<file path="src/rtl/mini_cpu_pkg.sv">
// Shared widths, opcode map and FSM encoding for the mini_cpu accumulator core.
// Optional multiply opcode is enabled by defining MINI_CPU_MUL_EN.
package mini_cpu_pkg;

    localparam int IW  = 16;
    localparam int AW  = 8;
    localparam int OPW = 4;

    localparam logic [OPW-1:0] OP_NOP = 4'h0;
    localparam logic [OPW-1:0] OP_LD  = 4'h1;
    localparam logic [OPW-1:0] OP_ADD = 4'h2;
    localparam logic [OPW-1:0] OP_SUB = 4'h3;
    localparam logic [OPW-1:0] OP_AND = 4'h4;
    localparam logic [OPW-1:0] OP_OR  = 4'h5;
    localparam logic [OPW-1:0] OP_XOR = 4'h6;
    localparam logic [OPW-1:0] OP_NOT = 4'h7;
    localparam logic [OPW-1:0] OP_SHL = 4'h8;
    localparam logic [OPW-1:0] OP_SHR = 4'h9;
    localparam logic [OPW-1:0] OP_LDI = 4'hA;
    localparam logic [OPW-1:0] OP_JMP = 4'hB;
    localparam logic [OPW-1:0] OP_JZ  = 4'hC;
    localparam logic [OPW-1:0] OP_JNZ = 4'hD;
    localparam logic [OPW-1:0] OP_MUL = 4'hE;
    localparam logic [OPW-1:0] OP_HLT = 4'hF;

    typedef enum logic [2:0] {
        S_IDLE    = 3'd0,
        S_FETCH   = 3'd1,
        S_DECODE  = 3'd2,
        S_EXECUTE = 3'd3,
        S_HALT    = 3'd4
    } state_t;

    // Branches test the accumulator as it stood before EXECUTE; HALT parks the fetch pointer.
    function automatic logic [AW-1:0] next_ipc(
        input logic [OPW-1:0] op,
        input logic [IW-1:0]  acc,
        input logic [AW-1:0]  ipc,
        input logic [AW-1:0]  imm
    );
        logic [AW-1:0] seq;
        seq = ipc + 8'd1;
        case (op)
            OP_JMP:  next_ipc = imm;
            OP_JZ:   next_ipc = (acc == 16'h0000) ? imm : seq;
            OP_JNZ:  next_ipc = (acc != 16'h0000) ? imm : seq;
            OP_HLT:  next_ipc = ipc;
            default: next_ipc = seq;
        endcase
    endfunction

endpackage

</file>
<file path="src/rtl/mini_cpu_alu.sv">
// Combinational accumulator ALU; result defaults to acc for non-arithmetic opcodes.
// MUL on opcode E exists only when MINI_CPU_MUL_EN is defined.
module mini_cpu_alu
    import mini_cpu_pkg::*;
(
    input  logic [OPW-1:0] op,
    input  logic [IW-1:0]  acc,
    input  logic [IW-1:0]  d,
    output logic [IW-1:0]  result
);

    // Opcode-selected accumulator update, all modulo 2^16.
    always_comb begin
        result = acc;
        case (op)
            OP_LD:   result = d;
            OP_ADD:  result = acc + d;
            OP_SUB:  result = acc - d;
            OP_AND:  result = acc & d;
            OP_OR:   result = acc | d;
            OP_XOR:  result = acc ^ d;
            OP_NOT:  result = ~acc;
            OP_SHL:  result = {acc[IW-2:0], 1'b0};
            OP_SHR:  result = {1'b0, acc[IW-1:1]};
            OP_LDI:  result = d;
`ifdef MINI_CPU_MUL_EN
            OP_MUL:  result = acc * d;
`endif
            default: result = acc;
        endcase
    end

endmodule

</file>
<file path="src/rtl/mini_cpu.sv">
// Three-cycle-per-instruction accumulator CPU (FETCH/DECODE/EXECUTE) with HALT.
// Define MINI_CPU_MUL_EN to turn opcode E into MUL; otherwise it is a NOP.
module mini_cpu
    import mini_cpu_pkg::*;
(
    input  logic          CLK,
    input  logic          RST_N,
    input  logic [15:0]   PC,
    output logic [7:0]    ADDRESS,
    input  logic [15:0]   OUT_MEMORY,
    output logic [15:0]   MAR,
    output logic [15:0]   IN_ADDRESS_MEMORY,
    input  logic [15:0]   OUT_ADDRESS_MEMORY,
    output logic [15:0]   RESULT
);

    state_t          r_state;
    logic [AW-1:0]   r_ipc;
    logic [IW-1:0]   r_ir;
    logic [AW-1:0]   r_mar;
    logic [IW-1:0]   r_acc;

    logic [OPW-1:0]  w_op;
    logic [AW-1:0]   w_imm;
    logic [IW-1:0]   w_alu_d;
    logic [IW-1:0]   w_alu_result;
    logic [AW-1:0]   w_next_ipc;
    logic            w_unused;

    assign w_op     = r_ir[15:12];
    assign w_imm    = r_ir[7:0];
    assign w_unused = ^{PC[15:8], r_ir[11:8]};

    // LDI reuses the ALU load path with the zero-extended immediate as operand.
    always_comb begin
        if (w_op == OP_LDI) begin
            w_alu_d = {8'h00, w_imm};
        end else begin
            w_alu_d = OUT_ADDRESS_MEMORY;
        end
    end

    // Fetch-pointer update for the instruction held in IR.
    always_comb begin
        w_next_ipc = next_ipc(w_op, r_acc, r_ipc, w_imm);
    end

    mini_cpu_alu u_alu (
        .op     (w_op),
        .acc    (r_acc),
        .d      (w_alu_d),
        .result (w_alu_result)
    );

    // Control FSM and architectural registers; ACC only changes on the EXECUTE edge.
    always_ff @(posedge CLK or posedge RST_N) begin
        if (RST_N) begin
            r_state <= S_IDLE;
            r_ipc   <= 8'h00;
            r_ir    <= 16'h0000;
            r_mar   <= 8'h00;
            r_acc   <= 16'h0000;
        end else begin
            case (r_state)
                S_IDLE: begin
                    // An X on PC makes the compare unknown, which keeps us parked here.
                    if (PC[7:0] != 8'h00) begin
                        r_ipc   <= PC[7:0];
                        r_state <= S_FETCH;
                    end
                end
                S_FETCH: begin
                    r_ir    <= OUT_MEMORY;
                    r_state <= S_DECODE;
                end
                S_DECODE: begin
                    r_mar   <= w_imm;
                    r_state <= S_EXECUTE;
                end
                S_EXECUTE: begin
                    r_acc <= w_alu_result;
                    r_ipc <= w_next_ipc;
                    if (w_op == OP_HLT) begin
                        r_state <= S_HALT;
                    end else begin
                        r_state <= S_FETCH;
                    end
                end
                S_HALT: begin
                    r_state <= S_HALT;
                end
                default: begin
                    r_state <= S_IDLE;
                end
            endcase
        end
    end

    assign ADDRESS           = r_ipc;
    assign MAR               = {8'h00, r_mar};
    assign IN_ADDRESS_MEMORY = {8'h00, r_mar};
    assign RESULT            = r_acc;

endmodule

</file>
<file path="config.mk">
export PLATFORM = ihp-sg13g2
export DESIGN_NAME = mini_cpu
export DESIGN_NICKNAME = d
export VERILOG_FILES = /design/src/rtl/mini_cpu_pkg.sv /design/src/rtl/mini_cpu_alu.sv /design/src/rtl/mini_cpu.sv
export SDC_FILE = /design/constraint.sdc
export NUM_CORES = 1
export LEC_CHECK = 0
export ABC_CLOCK_PERIOD_IN_PS = 2600
export CAP_MARGIN = 20
export CORE_UTILIZATION = 45
export DETAILED_ROUTE_END_ITERATION = 6
export DONT_BUFFER_PORTS = 1
export PLACE_DENSITY_LB_ADDON = 0.2
export SLEW_MARGIN = 20
export SYNTH_ARGS = -nofsm -noshare
export SYNTH_HDL_FRONTEND = slang
export SYNTH_SLANG_ARGS = --single-unit
</file>
<file path="constraint.sdc">
create_clock -name CLK -period 2.6 [get_ports CLK]
set_clock_uncertainty 0.15 [all_clocks]
set_input_delay 0.26 -clock CLK [delete_from_list [all_inputs] [get_ports CLK]]
set_output_delay 0.26 -clock CLK [all_outputs]
set_load 0.01 [all_outputs]
</file>
==> metrics, run 1 <==
largest net degree at the start of global routing=9; Synth top area share=26.19%; endpoints failing setup=5; hpwl dp=18250 um; Finished Layout Cells=816; CP required=2500 ps; Comb power frac=60.3%; Reg2Reg Launch Point=r_ir[15]$_DFFE_PP0P_; mux share of post-synthesis cell area=4.540%; status=finished, violations left; final WL=23020 um; Clock transition at path regs=30 ps; post-route ant nets=0; CTS buffer count=9; HP Class=input pin to flop; R2R Setup Slk=-140 ps; largest family of logic cells by synthesized area=compound AO/OA/AOI/OAI gates; Clock Latency Late Sink=170 ps; routability congestion estimate=0.5362; Worst setup EP type=flop; Congestion Overflow GR=0; Nets=867; #FFs+latches synth=47; Ant. Diodes=0; WL per Instance=28.21 um; Crit Reg-Reg Endpoint=RESULT[14]$_DFFE_PP0P_; CP Capture Point=RESULT[14]$_DFFE_PP0P_; CTS Sinks=47; Reg2Reg Depth=18; crit path buf inv count=3; Crit. path cell count=18; Rel. slew slack=81.46%; all-layer global routing usage=10.07%; sequential power share=31.7%; Distinct cells, synth=36; Final Max Tran Viols=0; root buf cell=buf_8; pre-CTS setup slack=-197.2 ps; Worst path max stage delay=200 ps; post-layout min period=2738 ps; failing checks=negative setup slack; Compound-Gate Fraction of Synth Area=26.55%; initial antenna violation count=0; setup ws final=-137.9 ps; RSZ-0062 raised after global routing=yes; syn_area_per_cell=12.25 um^2; Peak supply drop=7847 uV; die footprint=30550 um^2; Slowest-stage cell, CP=dfrbpq_1; share of cells above drive strength 1=6.495%; cell count after synthesis=718; DRT iter0 DRCs=386; Synth area leaders=dfrbpq_1 (26%), o21ai_1 (9.8%), a21oi_1 (7.1%), nand2_1 (5.9%), nor2_1 (5.7%); crit path launch=r_ir[15]$_DFFE_PP0P_; Core Region=18940 um^2; row count=36; Worst Max-Slew Pin Slew=464.9 ps; TNS Setup=-344.1 ps; most frequent cells after synthesis=o21ai_1 (95), nand2_1 (72), a21oi_1 (69), nor2_1 (69), buf_1 (63); worst-path fanout max=6; Sw Pwr=2590 uW; Avg Vias per Cell=6.804; Synth Cell Area=8793 um^2; PwrDens=596.0 nW/um^2; die width=174.8 um; synth warn=1; post-synthesis xor/xnor area fraction=6.109%; # IOs=106; worst hold margin=31.68 ps; vias in the first global route=5312; DP Cell Count=789; max-fanout violation count=0; initial core utilization=46.42%; Max Clock Freq=365.2 MHz; Syn-to-layout area delta=9.142%; TritonRoute pass-1 iters=4; final-report hold violation count=0; die height=174.8 um; final worst path period share=105.3%; Critical Path AT=2640 ps; leak pwr=0.6196 uW; post-synth top area cell=dfrbpq_1; Pint=3129 uW; vias=5552; Synth Flop Type=dfrbpq_1; CTS tree=built; Clock power frac=8.0%; most frequent cell after synthesis=o21ai_1; PortBufs=0; hold_sp=OUT_MEMORY[15]; Cell Chain, Critical Path=nor2b_2 -> buf_1 -> a21oi_2 -> a221oi_1 -> buf_2 -> nand4_1 -> a21o_1 -> nand3_1 -> mux2_1 -> a221oi_1 -> buf_2 -> nand3_1 -> a21o_2 -> a21oi_2 -> o21ai_1 -> xnor2_1 -> mux2_1 -> nor3_2; Tap Count=0; H-tree depth=3; CP top delay family=compound AO/OA/AOI/OAI gates; crit start category=flop; CTS max path bufs=2; worst setup path class=flop to flop; global-route wire length before repair=35810 um; Sw Share=45.29%; DRC errors left=0; post-synthesis simple-gate area fraction=25.49%; post-synthesis sequential area ratio=26.19%; maxcap violations=0
==> power by group through the flow <==
| stage | Clock [uW] | Combinational (uW) | Sequential (uW) |
|---|---|---|---|
| after floorplan | 0 | 2580 | 1690 |
| after detailed placement | 0 | 3260 | 1830 |
| after global placement | 0 | 3160 | 1820 |
| after CTS | 467 | 3330 | 1820 |
| after global routing | 494 | 3820 | 1860 |
| final | 456 | 3450 | 1810 |
==> timing repair <==
action,in CTS,in global routing
pin swaps,19,20
setup endpoints to repair,6,8
hold buffers,0,0
setup buffers,10,8
resized for setup,7,19
gates cloned,0,0
==> worst min path at each step <==
stage | to | slack (ps) | depth (start not counted)
after floorplan | r_mar[4]$_DFFE_PP0P_ | 150 | 1
after global placement | r_state[0]$_DFFE_PP0P_ | 160 | 1
after detailed placement | r_mar[4]$_DFFE_PP0P_ | 170 | 1
after CTS | r_ir[15]$_DFFE_PP0P_ | 20 | 2
after global routing | r_ir[15]$_DFFE_PP0P_ | 20 | 2
final | r_ir[15]$_DFFE_PP0P_ | 30 | 2
==> state kept, by name, indices dropped and copies added (netlist names) <==
| signal | count |
|---|---|
| RESULT | 16 |
| r_ir | 12 |
| ADDRESS | 8 |
| r_mar | 8 |
| r_state | 3 |
==> layer usage <==
metal / wire (um) / track usage [%] / vias to the layer above / part of all wire (%)
Metal1: - / - / 2707 / -
Metal2: 11160 / 25.17 / 2582 / 48
Metal3: 10280 / 15.66 / 257 / 45
Metal4: 1540 / 0.5785 / 6 / 6.7
Metal5: 36 / 0 / - / 0.16
==> placed cells by master (no fill, tap or decap), types with 19 or more instances in the layout <==
master,count
buf_1,143
dfrbpq_1,46
o21ai_1,95
nor2_1,63
xor2_1,21
and2_1,19
inv_1,30
a221oi_1,20
a21oi_1,66
a22oi_1,32
nand3_1,29
mux2_1,22
nand2_1,70
==> cell families after synthesis <==
group,count (synthesis)
other,1
buffers and inverters,117
muxes,22
and+or+nand+nor,262
DFF,47
AOI/OAI and AO/OA,232
xor gates and xnor gates,37
==> area by class of cell <==
class                      count  area, um^2
fill                        1162        9346
multi-input combinational    553        5581
sequential                    47        2304
timing repair buffer         160        1212
clock buffer                   9       212.3
inverter                      30       165.1
tie                           16       116.1
clock inverter                 1       5.443
==> worst register-to-register path, stage by stage, from the launching register on <==
cell and delay, ps:
dfrbpq_1 200, nor2b_2 180, buf_1 120, a21oi_2 70, a221oi_1 90, buf_2 140
nand4_1 160, a21o_1 140, nand3_1 90, mux2_1 180, a221oi_1 170, buf_2 140
nand3_1 70, a21o_2 180, a21oi_2 80, o21ai_1 90, xnor2_1 100, mux2_1 190
nor3_2 60
==> stage by stage <==
step	power, uW	util, %	area (um^2)
floorplan	4270	-	8901
global placement	4979	48.35	9159
detailed placement	5095	48.35	9159
CTS	5624	50.07	9484
global route	6172	50.66	9596
finish	5720	50.66	9596
(Power assumes the default switching activity.)
==> run 2, diff against run 1 <==
--- a/config.mk
+++ b/config.mk
@@ -5,6 +5,7 @@
 export SDC_FILE = /design/constraint.sdc
 export NUM_CORES = 1
 export LEC_CHECK = 0
+export ABC_AREA = 1
 export ABC_CLOCK_PERIOD_IN_PS = 2600
 export CAP_MARGIN = 20
 export CORE_UTILIZATION = 45
==> metrics, run 2 <==
initial core utilization=46.42% (about the same); crit path launch=r_ir[15]$_DFFE_PP0P_; most frequent cells after synthesis=nand2_1 (106), nor2_1 (76), inv_1 (69); Congestion Overflow GR=0 (unchanged); DRT Metal2 WL=9505 um (-15%); DRC errors left=0 (unchanged); RSZ-0062 raised after global routing=yes; PwrDens=536.1 nW/um^2 (-10%); HP Class=input pin to flop; Filler cells=968 (-17%); vias=4726 (-15%); Crit Reg-Reg Endpoint=RESULT[14]$_DFFE_PP0P_; commonest non-fill, non-tap cell in the layout=buf_1; Core Util, Final=53.93% (+3.3 points); CTS buffer count=9 (unchanged); die footprint=26550 um^2 (-13%); Peak supply drop=5519 uV (-30%); setup ws final=-119.9 ps (+18.07 ps); final worst path period share=104.6% (-0.69 points); H-tree depth=3 (unchanged); Slowest-stage cell, CP=dfrbpq_2; endpoints failing setup=5 (unchanged); all-layer global routing usage=10.03% (-0.041 points); Avg Vias per Cell=6.122 (-10%); hpwl dp=14300 um (-22%); # IOs=106 (unchanged); Synth area leaders=dfrbpq_1 (31%), nand2_1 (10%), a21oi_1 (7.9%), nor2_1 (7.5%), a22oi_1 (6.2%); final-report hold violation count=0 (unchanged); vias in the first global route=4805 (-9.5%); post-layout min period=2720 ps (-18.07 ps); post-synthesis sequential area ratio=31.27% (+5.1 points); max-fanout violation count=0 (unchanged); Worst Max-Slew Pin Slew=386.9 ps (-77.95 ps); Finished Layout Cells=772 (-5.4%); syn_area_per_cell=11.42 um^2 (-6.8%); TritonRoute pass-1 iters=4 (unchanged); CTS Sinks=47 (unchanged); Syn-to-layout area delta=16.19%; die width=162.9 um (-6.8%); post-route ant nets=0 (unchanged); final instance area=8557 um^2 (-11%); most frequent cell after synthesis=nand2_1; worst-path fanout max=4 (-2); Reg2Reg Launch Point=r_ir[15]$_DFFE_PP0P_; #FFs+latches synth=47 (unchanged); synth warn=1 (unchanged); DRT iter0 DRCs=275 (-29%); crit path buf inv count=5 (+2); Tot Pwr=4587 uW (-20%); worst setup path class=flop to flop; Synth Cell Area=7365 um^2 (-16%); Critical Path AT=2690 ps (+50 ps); hold path depth=2 (unchanged); CP Capture Point=RESULT[14]$_DFFE_PP0P_; cell count after synthesis=645 (-10%); worst hold margin=33.43 ps (+1.756 ps); die height=162.9 um (-6.8%); Synth Flop Type=dfrbpq_1; R2R Setup Slk=-120 ps (+20 ps); global-route wire length before repair=30810 um (-14%); routed wl Metal4=849 um (-45%); maxcap violations=0 (unchanged); Crit. path cell count=29 (+11); row count=33 (-8.3%); Distinct cells, synth=29 (-19%); Tap Count=0 (unchanged); failing checks=negative setup slack; WL Metal3=8522 um (-17%); Ant. Diodes=0 (unchanged); final WL=18890 um (-18%); CP top delay family=simple AND/OR/NAND/NOR gates; placed inst area=7760 um^2 (-15%); CTS max path bufs=2 (unchanged); root buf cell=buf_4; share of cells above drive strength 1=9.067% (+2.6 points); PortBufs=0 (unchanged); leak pwr=0.4852 uW (-22%); Clock Latency Late Sink=230 ps (+60 ps); routability congestion estimate=0.5122 (-4.5%); Nets=823 (-5.1%); CP required=2570 ps (+70 ps); CTS tree=built; Clock transition at path regs=50 ps (+20 ps); Reg2Reg Depth=29 (+11); post-synth top area cell=dfrbpq_1; crit start category=flop; WL per Instance=24.47 um (-13%); most frequent cells in the layout=buf_1 (129), nand2_1 (92), nor2_1 (70); Core Region=15870 um^2 (-16%); largest net degree at the start of global routing=9 (unchanged); Worst setup EP type=flop; status=finished, violations left; Max Clock Freq=367.7 MHz (+0.66%); max reg flops=16 (unchanged); DP Cell Count=699 (-11%); Rel. slew slack=84.57% (+3.1 points); initial antenna violation count=0 (unchanged); Final Max Tran Viols=0 (unchanged); Synth top area share=31.27% (+5.1 points); Worst path max stage delay=200 ps (about the same)
## run 2: cell count changes in the layout (fill, tap and decap cells not counted), sizes merged, moves of 13 or more
cell / previous run / this run
mux2: 22 / 0
and2: 19 / 2
nor2: 69 / 82
o21ai: 95 / 45
buf: 169 / 147
xor2: 21 / 1
nand2: 72 / 116
inv: 31 / 77
a221oi: 20 / 3
## run 2: layer usage
layer | global-route usage, % | up-vias | share of wire, %
Metal1 | - | 2415 | -
Metal2 | 24.84 | 2162 | 50
Metal3 | 15.69 | 147 | 45
Metal4 | 0.6396 | 2 | 4.5
Metal5 | 0 | - | 0.064
## run 2: how the worst min path moves through the flow
stage / slack [ps] / endpoint / start
after floorplan: 130 / r_state[2]$_DFFE_PP0P_ / r_state[2]$_DFFE_PP0P_
after global placement: 150 / r_state[2]$_DFFE_PP0P_ / r_state[2]$_DFFE_PP0P_
after detailed placement: 150 / r_state[2]$_DFFE_PP0P_ / r_state[2]$_DFFE_PP0P_
after CTS: 20 / ADDRESS[6]$_DFFE_PP0P_ / PC[6]
after global routing: 20 / ADDRESS[7]$_DFFE_PP0P_ / PC[7]
final: 30 / ADDRESS[7]$_DFFE_PP0P_ / PC[7]
## run 2: cell type report
type | count | area [um^2] | share of cell area, %
clock buffer | 9 | 130.6 | 1.527
clock inverter | 1 | 5.443 | 0.06361
inverter | 76 | 431.8 | 5.047
multi-input combinational | 473 | 4355 | 50.89
sequential | 47 | 2304 | 26.93
tie | 16 | 116.1 | 1.357
timing repair buffer | 150 | 1214 | 14.19
## run 2: power by group
part,switching [uW],internal [uW]
clock,180,129
combinational,1540,963
sequential,297,1480
## run 2: cells by family (layout without fill, tap and decap cells)
| kind of cell | after synthesis | after routing | share of synthesized area (%) |
|---|---|---|---|
| AO/OA/AOI/OAI | 157 | 157 | 20.75 |
| XOR/XNOR | 18 | 18 | 3.548 |
| buffers and inverters | 124 | 236 | 10.84 |
| other | 1 | 16 | 0.09857 |
| AND/OR/NAND/NOR | 298 | 298 | 33.49 |
| flip-flops | 47 | 47 | 31.27 |
## run 2: what timing repair did
item | 4_1_cts | 5_1_grt
pin swaps | 4 | 24
hold endpoints to repair | 12 | 0
hold buffers | 12 | 0
setup endpoints to repair | 3 | 9
setup buffers | 57 | 17
gates resized for setup | 8 | 24
## run 2: per-stage QoR
stage / TNS, ps / setup WS (ps)
3_3_place_gp: 0 / 4.609
6_report: -398.0 / -119.9
2_1_floorplan: 0 / 144.0
3_5_place_dp: -107.4 / -81.44
5_1_grt: -2033 / -369.9
4_1_cts: -81.53 / -41.03
## run 2: worst reg2reg max path, delay by kind of cell (launching register included)
family                    cells  stage delay (ps)
DFF                           1              200
AOI/OAI and AO/OA             2              150
xor gates and xnor gates      1              110
and+or+nand+nor              21             1580
buffers and inverters         5              410
==> run 3, diff against run 2 <==
--- a/config.mk
+++ b/config.mk
@@ -9,6 +9,7 @@
 export ABC_CLOCK_PERIOD_IN_PS = 2600
 export CAP_MARGIN = 20
 export CORE_UTILIZATION = 45
+export CTS_BUF_LIST = sg13g2_buf_16
 export DETAILED_ROUTE_END_ITERATION = 6
 export DONT_BUFFER_PORTS = 1
 export PLACE_DENSITY_LB_ADDON = 0.2
==> metrics, run 3 (same netlist as run 2, synthesis figures left out) <==
Clock power frac=14.8% (+8.1 points); Clock Latency Late Sink=160 ps (-70 ps); CTS tree=built; Tap Count=0 (unchanged); crit path launch=r_ir[13]$_DFFE_PP0P_; R2R Setup Slk=-120 ps (about the same); Sw Share=41.23% (-2.8 points); Worst path max stage delay=180 ps (-20 ps); Ant. Diodes=0 (unchanged); largest net degree at the start of global routing=9 (unchanged); max-fanout violation count=0 (unchanged); Core Util, Final=53.77% (-0.16 points); RSZ-0062 raised after global routing=yes; Crit Reg-Reg Endpoint=RESULT[15]$_DFFE_PP0P_; row count=33 (unchanged); DP Cell Count=699 (unchanged); Post-CTS Hold Fix Bufs=0 (-12); initial antenna violation count=0 (unchanged); final WL=18700 um (-1.0%); worst setup path class=flop to flop; Worst setup EP type=flop; CP Capture Point=RESULT[15]$_DFFE_PP0P_; die width=162.9 um (unchanged); CTS Sinks=47 (unchanged); Most Frequent Cell on Critical Path=nand3_1; maxcap violations=0 (unchanged); CP top delay family=simple AND/OR/NAND/NOR gates; post-layout min period=2715 ps (-4.471 ps); FF+latch area=2304 um^2 (unchanged); Multi-input gate area=4349 um^2 (-0.12%); Clock transition at path regs=20 ps (-30 ps); Rel. slew slack=84.30% (-0.27 points); die height=162.9 um (unchanged); CTS buffer count=9 (unchanged); Worst Max-Slew Pin Slew=393.7 ps (+6.832 ps); Core Region=15870 um^2 (unchanged); HP Class=input pin to flop; CTS max path bufs=2 (unchanged); vias=4597 (-2.7%); Finished Layout Cells=743 (-3.8%); most frequent cells in the layout=buf_1 (107), nand2_1 (92), nor2_1 (74); Tot Pwr=4980 uW (+8.6%); Nets=794 (-3.5%); root buf cell=buf_16; status=finished, violations left; Avg Vias per Cell=6.187 (+1.1%); worst-path fanout max=4 (unchanged); DRC errors left=0 (unchanged); Reg2Reg Launch Point=r_ir[13]$_DFFE_PP0P_; Crit. path cell count=26 (-10%); # IOs=106 (unchanged); Congestion Overflow GR=0 (unchanged); worst hold margin=63.86 ps (+30.42 ps); all-layer global routing usage=9.880% (-0.15 points); initial core utilization=46.42% (unchanged); Critical Path AT=2600 ps (-90 ps); Final Max Tran Viols=0 (unchanged); global-route wire length before repair=30380 um (-1.4%); Reg2Reg Depth=26 (-10%); setup ws final=-115.4 ps (+4.471 ps); share of cells above drive strength 1=9.556% (+0.49 points); PwrDens=583.7 nW/um^2 (+8.9%); Sw Pwr=2053 uW (+1.8%); crit path buf inv count=3 (-2); TritonRoute pass-1 iters=4 (unchanged); final-report hold violation count=0 (unchanged); Comb power frac=49.4% (-5.2 points); Slowest-stage cell, CP=dfrbpq_1; endpoints failing setup=4 (-1); die footprint=26550 um^2 (unchanged); post-route ant nets=0 (unchanged); Pint=2926 uW (+14%); final worst path period share=104.4% (-0.17 points); CP required=2490 ps (-80 ps); PortBufs=0 (unchanged); pre-CTS setup slack=-81.44 ps (unchanged); routability congestion estimate=0.5122 (unchanged); DRT iter0 DRCs=242 (-12%); leak pwr=0.4917 uW (+1.4%); WL per Instance=25.16 um (+2.8%); max reg flops=16 (unchanged); failing checks=negative setup slack; crit start category=flop; commonest non-fill, non-tap cell in the layout=buf_1; Syn-to-layout area delta=15.84%; sequential power share=35.8% (-2.9 points); Max Clock Freq=368.3 MHz (+0.16%); H-tree depth=3 (unchanged); hpwl dp=14300 um (unchanged); vias in the first global route=4701 (-2.2%); Filler cells=963 (-0.52%); Peak supply drop=5798 uV (+5.1%)
run 3: power groups by stage:
stage                     registers, uW  clock network, uW  logic (uW)
final                              1780                739        2460
after global routing               1830                781        2790
after CTS                          1800                754        2420
after detailed placement           1800                  0        2140
after global placement             1800                  0        2080
after floorplan                    1680                  0        1600
run 3: how the worst min path moves through the flow:
stage / startpoint / endpoint / slack, ps / depth (start not counted)
5_1_grt: OUT_MEMORY[7] / r_ir[7]$_DFFE_PP0P_ / 50 / 2
6_report: OUT_MEMORY[14] / r_ir[14]$_DFFE_PP0P_ / 60 / 2
2_1_floorplan: r_state[2]$_DFFE_PP0P_ / r_state[2]$_DFFE_PP0P_ / 130 / 2
3_3_place_gp: r_state[2]$_DFFE_PP0P_ / r_state[2]$_DFFE_PP0P_ / 150 / 2
3_5_place_dp: r_state[2]$_DFFE_PP0P_ / r_state[2]$_DFFE_PP0P_ / 150 / 2
4_1_cts: OUT_MEMORY[7] / r_ir[7]$_DFFE_PP0P_ / 50 / 2
run 3: repair_timing:
item | 4_1_cts | 5_1_grt
endpoints found under the setup margin | 3 | 8
setup buffers | 47 | 16
pin swaps | 11 | 26
gates resized for setup | 11 | 21
run 3: layout make-up:
class | count | share of cell area, %
Multi-Input combinational cell | 473 | 50.98
Sequential cell | 47 | 27.01
Timing Repair Buffer | 121 | 10.76
Inverter | 76 | 5.040
Clock buffer | 9 | 4.785
Tie cell | 16 | 1.361
Clock inverter | 1 | 0.06380
run 3: worst reg2reg max path: cells and delay by family (launching register included):
kind | cells | stage delay [ps]
flops | 1 | 180
buf+inv | 3 | 220
compound gates | 4 | 410
simple gates | 19 | 1630
run 3: stage by stage:
stage          area, um^2  TNS (ps)
6_report             8531    -376.4
4_1_cts              8551    -165.5
2_1_floorplan        7474         0
3_5_place_dp         7760    -107.4
5_1_grt              8531     -1721
3_3_place_gp         7760         0
run 3: routing by layer:
layer   share of wire, %  GRT usage (%)  wire [um]  up-vias
Metal1                 -              -          -     2365
Metal2                51          24.63       9464     2079
Metal3                45          15.59       8389      151
Metal4               4.5         0.3111        832        2
Metal5             0.043              0          8        -
